`src/rtl/i281_exec_pkg.sv`:
```
// Shared encodings for the i281 execution controller: FSM states and halt causes.
package i281_exec_pkg;

    localparam logic [1:0] ST_PAUSED = 2'd0;
    localparam logic [1:0] ST_RUN    = 2'd1;
    localparam logic [1:0] ST_STEP   = 2'd2;

    localparam logic [1:0] HC_NONE   = 2'd0;
    localparam logic [1:0] HC_STOP   = 2'd1;
    localparam logic [1:0] HC_BP     = 2'd2;
    localparam logic [1:0] HC_BUDGET = 2'd3;

endpackage

```
`src/rtl/i281_btn_pulse.sv`:
```
// Raw button to single-cycle pulse: multi-flop synchronizer followed by a rising-edge detector.
module i281_btn_pulse #(
    parameter int SYNC_STAGES = 2
) (
    input  logic clock,
    input  logic reset,
    input  logic async_in,
    output logic pulse
);

    logic [SYNC_STAGES-1:0] sync_q;
    logic                   prev_q;

    always_ff @(posedge clock or negedge reset) begin
        if (!reset) begin
            sync_q <= '0;
            prev_q <= 1'b0;
        end else begin
            sync_q <= {sync_q[SYNC_STAGES-2:0], async_in};
            prev_q <= sync_q[SYNC_STAGES-1];
        end
    end

    assign pulse = sync_q[SYNC_STAGES-1] & ~prev_q;

endmodule

```
`src/rtl/i281_exec_ctrl.sv`:
```
// i281 execution controller: turns board buttons, breakpoint and budget settings into the CPU run enable.
module i281_exec_ctrl
    import i281_exec_pkg::*;
#(
    parameter int PC_W        = 6,
    parameter int CNT_W       = 16,
    parameter int SYNC_STAGES = 2
) (
    input  logic             clock,
    input  logic             reset,
    input  logic             btn_go,
    input  logic             btn_step,
    input  logic             btn_stop,
    input  logic             bp_en,
    input  logic [PC_W-1:0]  bp_addr,
    input  logic             budget_en,
    input  logic [CNT_W-1:0] budget,
    input  logic [PC_W-1:0]  current_pc,
    output logic             run,
    output logic             paused,
    output logic [1:0]       halt_cause,
    output logic [CNT_W-1:0] retired_count
);

    logic go_pulse, step_pulse, stop_pulse;

    i281_btn_pulse #(.SYNC_STAGES(SYNC_STAGES)) u_go (
        .clock(clock), .reset(reset), .async_in(btn_go), .pulse(go_pulse));
    i281_btn_pulse #(.SYNC_STAGES(SYNC_STAGES)) u_step (
        .clock(clock), .reset(reset), .async_in(btn_step), .pulse(step_pulse));
    i281_btn_pulse #(.SYNC_STAGES(SYNC_STAGES)) u_stop (
        .clock(clock), .reset(reset), .async_in(btn_stop), .pulse(stop_pulse));

    logic [1:0]       state_q, state_d;
    logic [CNT_W-1:0] remaining_q;
    logic             bp_skip_q;
    logic [1:0]       cause_q, cause_d;
    logic             cause_we, load_go;
    logic [CNT_W-1:0] retired_q;
    logic             bp_hit, budget_out;

    // bp_skip lets a resumed go execute the instruction sitting at the breakpoint once.
    assign bp_hit     = bp_en & (current_pc == bp_addr) & ~bp_skip_q;
    assign budget_out = budget_en & (remaining_q == '0);

    always_ff @(posedge clock or negedge reset) begin
        if (!reset) state_q <= ST_PAUSED;
        else        state_q <= state_d;
    end

    always_comb begin
        state_d  = state_q;
        cause_we = 1'b0;
        cause_d  = HC_NONE;
        load_go  = 1'b0;
        case (state_q)
            ST_PAUSED: begin
                if (stop_pulse) begin
                    cause_we = 1'b1;
                    cause_d  = HC_STOP;
                end else if (go_pulse) begin
                    state_d  = ST_RUN;
                    load_go  = 1'b1;
                    cause_we = 1'b1;
                end else if (step_pulse) begin
                    state_d  = ST_STEP;
                    cause_we = 1'b1;
                end
            end
            ST_RUN: begin
                if (stop_pulse) begin
                    state_d  = ST_PAUSED;
                    cause_we = 1'b1;
                    cause_d  = HC_STOP;
                end else if (bp_hit) begin
                    state_d  = ST_PAUSED;
                    cause_we = 1'b1;
                    cause_d  = HC_BP;
                end else if (budget_out) begin
                    state_d  = ST_PAUSED;
                    cause_we = 1'b1;
                    cause_d  = HC_BUDGET;
                end
            end
            ST_STEP: state_d = ST_PAUSED;
            default: state_d = ST_PAUSED;
        endcase
    end

    always_comb begin
        run    = 1'b0;
        paused = 1'b0;
        case (state_q)
            ST_PAUSED: paused = 1'b1;
            ST_RUN:    run = ~stop_pulse & ~bp_hit & ~budget_out;
            ST_STEP:   run = 1'b1;
            default:   paused = 1'b0;
        endcase
    end

    always_ff @(posedge clock or negedge reset) begin
        if (!reset) begin
            remaining_q <= '0;
            bp_skip_q   <= 1'b0;
            cause_q     <= HC_NONE;
            retired_q   <= '0;
        end else begin
            if (load_go) begin
                remaining_q <= budget;
                bp_skip_q   <= 1'b1;
            end else if (state_q == ST_RUN && run) begin
                if (budget_en) remaining_q <= remaining_q - 1'b1;
                bp_skip_q <= 1'b0;
            end
            if (cause_we) cause_q <= cause_d;
            if (run && retired_q != '1) retired_q <= retired_q + 1'b1;
        end
    end

    assign halt_cause    = cause_q;
    assign retired_count = retired_q;

endmodule

```
`config.mk`:
```
export PLATFORM = ihp-sg13g2
export DESIGN_NAME = i281_exec_ctrl
export DESIGN_NICKNAME = d
export VERILOG_FILES = /design/src/rtl/i281_exec_pkg.sv /design/src/rtl/i281_btn_pulse.sv /design/src/rtl/i281_exec_ctrl.sv
export SDC_FILE = /design/constraint.sdc
export NUM_CORES = 1
export LEC_CHECK = 0
export ABC_AREA = 1
export BUFFER_PORTS_ARGS = -buffer_cell sg13g2_buf_1
export CAP_MARGIN = 30
export CORE_MARGIN = 17
export CORE_UTILIZATION = 35
export DETAILED_ROUTE_END_ITERATION = 8
export RECOVER_POWER = 50
export SYNTH_ARGS = -nofsm -noshare
export SYNTH_HDL_FRONTEND = slang
export SYNTH_SLANG_ARGS = --single-unit
```
`constraint.sdc`:
```
create_clock -name clock -period 2.3 [get_ports clock]
set_input_delay 0.345 -clock clock [delete_from_list [all_inputs] [get_ports clock]]
set_output_delay 0.345 -clock clock [all_outputs]
set_load 0.05 [all_outputs]
```
==> run metrics <==
count of vias placed by the detailed router between 2000 and 2500; antenna diode count 0; nature of the critical path endpoint output pin; RSZ-0062 raised after global routing true; fmax 449 MHz; number of input and output port buffers inserted 54; power share of the combinational group 0.270; pins over their fanout limit 0; width of the die 149 um; slowest cell on the critical path sg13g2_dfrbpq_2; total number of nets in the final design 446; category of cells accounting for the largest share of critical-path delay simple AND/OR/NAND/NOR gates; ordered list of cells on the worst path nor2_2 > nand4_1 > nor3_2 > nand3_1 > nor3_2 > nand3_1 > nor3_2 > nand3_1 > nand2_2 > nand2_2 > buf_8; worst skew pair latency approximately 0.23 ns; post-route cell area 5350 um^2; Gate Count Post-Synth 317; Register-to-Register Path Depth 19; Arrival @ worst endpoint 1.88 ns; top_reg_cell synth sg13g2_dfrbpq_1; routability-driven placement congestion ratio 0.484; final standard cell utilization of the core 0.427; post-synthesis instance area 4590 um^2; Power Density 450 nW/um^2; total negative setup slack 0 ns; Synth top cells by count 90 x sg13g2_nand2_1, 46 x sg13g2_dfrbpq_1, 37 x sg13g2_nand3_1; post-synth top area share 0.491; clock buffers created by TritonCTS 9; Worst Setup Slack post-DPL -0.00941 ns; per-cell routed wire length 19.7 um; antenna violations before repair 0; share of the yosys chip area belonging to registers 0.491; buffer type at the clock tree root sg13g2_buf_4; Cells after DPL 387; DIE HEIGHT 149 um; library cell with the largest summed area after synthesis sg13g2_dfrbpq_1; vias in the first global route 2234; Tapcell Cnt 0; Syn Area/Cell between 10 and 15 um^2; Period minus WS final between 2 and 2.5 ns; most area-consuming cells after synthesis sg13g2_dfrbpq_1 49%, sg13g2_nand2_1 14%, sg13g2_nand3_1 7.3%; Startpoint Class flip-flop; Fin Clk Skew 0.00956 ns; required time worst endpoint 1.96 ns; first-pass iteration count of the detailed router 4; maximum single-stage delay on the critical path ~0.20 ns; number of placed I/O pins 55; synth warn 1; leakage power total about 460 nW; aggregate routed wire length just over 8000 um; relative max-transition margin 0.903; max-cap viol count 0; CP Buf/Inv Count 1; remaining antenna violation count 0; outcome complete, no violations; post-synthesis cell type count 26; Max H-tree Level 3; fill cell count 811; area growth from synthesis to final layout 16.5%; area of the core region between 10000 and 15000 um^2; count of unresolved DRC violations after routing 0; synthesis-stage register bit count 46; initial detailed-routing violation count 81; switching pwr 655 uW; starting density of the core 0.367; library cell with the highest instance count after synthesis sg13g2_nand2_1; floorplan die area 22100 um^2; wire length of the first global-routing pass 12800 um; clock slew at the register clock pins of the worst setup and hold paths 0.04 ns; count of endpoints failing hold in the final timing report 0; Critical Path Stages 11; All-Layer GR Usage 0.0503; actual slew at the worst max-slew pin approximately 0.24 ns; Max IR drop VDD 5.51 mV; share of power burned in registers 0.597; clk sinks 46; net count after synthesis 352; largest net degree at the start of global routing 9; Internal 1.75 mW; switching power as a share of total power 0.272; placement-stage cell area 5080 um^2; non-filler cells in the finished layout between 400 and 500; half-perimeter wire length after detailed placement 6330 um; remaining global-route overflow 0; fraction of power consumed by the clock network 0.133; number of failing setup endpoints in the final timing report 0; number of instances on the worst hold path 0; fraction of final layout cells sized beyond drive strength 1 0.0706; CTS tree built; Worst Setup Slack, final 0.0724 ns; critical setup path kind flip-flop to output pin; routed via count divided by cell count 5.28; worst min path class flip-flop to flip-flop; period utilization 0.969; highest fanout seen on the critical path 5; fin. max-slew vios 0; CTS max path bufs 2; num rows 29
## metrics by stage
stage | power [mW] | hold slack (ns)
after floorplan | 1.91 | 0.184
after global placement | 2.05 | 0.185
after detailed placement | 2.06 | 0.184
after CTS | 2.38 | 0.184
after global routing | 2.55 | 0.171
final | 2.41 | 0.196
## timing repair
action | CTS | global route
pin swaps | 0 | 8
endpoints found under the setup margin | 7 | 16
resized for setup | 1 | 9
setup buffers | 0 | 13
hold buffers | 0 | 0
## metal layers
layer	global-route usage	routed length, um
Metal5	0	0
Metal2	0.117	4280
Metal3	0.0873	3790
Metal4	0	50
## logic make-up (layout without fill, tap and decap cells)
family | after synthesis | after routing | share of synthesized area
AO/OA/AOI/OAI | 27 | 27 | 0.0561
multiplexers | 1 | 1 | 0.00395
flip-flops | 46 | 46 | 0.491
XOR/XNOR | 20 | 20 | 0.0632
buffers and inverters | 44 | 138 | 0.0664
AND/OR/NAND/NOR | 179 | 179 | 0.319
## cell usage in the layout, fill, tap and decap left out, drive strengths merged
cell type / instances
nor4: 2
a22oi: 5
nor3: 6
nand4: 3
inv: 35
a21o: 1
nand2: 93
nand3: 37
and2: 2
xnor2: 11
xor2: 9
a21oi: 9
dfrbpq: 46
mux2: 1
nand2b: 9
o21ai: 12
nor2: 19
nor2b: 8
buf: 103
## worst paths after layout
kind | startpoint | slack (ns) | end
worst max-delay path | remaining_q[0] | 0.07 | run
worst min-delay path | u_stop.sync_q[0] | 0.20 | u_stop.sync_q[1]
max in group asynchronous | reset | 1.40 | remaining_q[7]
min in group asynchronous | reset | 0.33 | retired_count[10]
worst min register to register | u_stop.sync_q[0] | 0.20 | u_stop.sync_q[1]
worst max register to register | retired_count[1] | 0.20 | retired_count[11]
## flip-flops by register name, summed over array words and instances, names as in the netlist
| signal | count |
|---|---|
| bp_skip_q | 1 |
| halt_cause | 2 |
| remaining_q | 16 |
| retired_count | 16 |
| state_q | 2 |
| u_go.prev_q | 1 |
| u_go.sync_q | 2 |
| u_step.prev_q | 1 |
| u_step.sync_q | 2 |
| u_stop.prev_q | 1 |
| u_stop.sync_q | 2 |
## cell type report
cell class	instances	area [um^2]	area share
clock buffer	9	131	0.0244
clock inverter	2	10.9	0.00204
inverter	33	181	0.0339
multi-input combinational	227	2060	0.385
sequential	46	2260	0.422
timing repair buffer	94	708	0.132
## power groups by stage
| stage | logic (mW) | registers (mW) | clock network [mW] |
|---|---|---|---|
| CTS | 0.619 | 1.43 | 0.332 |
| global placement | 0.608 | 1.44 | 0 |
| detailed placement | 0.616 | 1.45 | 0 |
| finish | 0.649 | 1.44 | 0.321 |
| global route | 0.730 | 1.45 | 0.364 |
| floorplan | 0.418 | 1.49 | 0 |
Power figures use the tool's default switching activity.
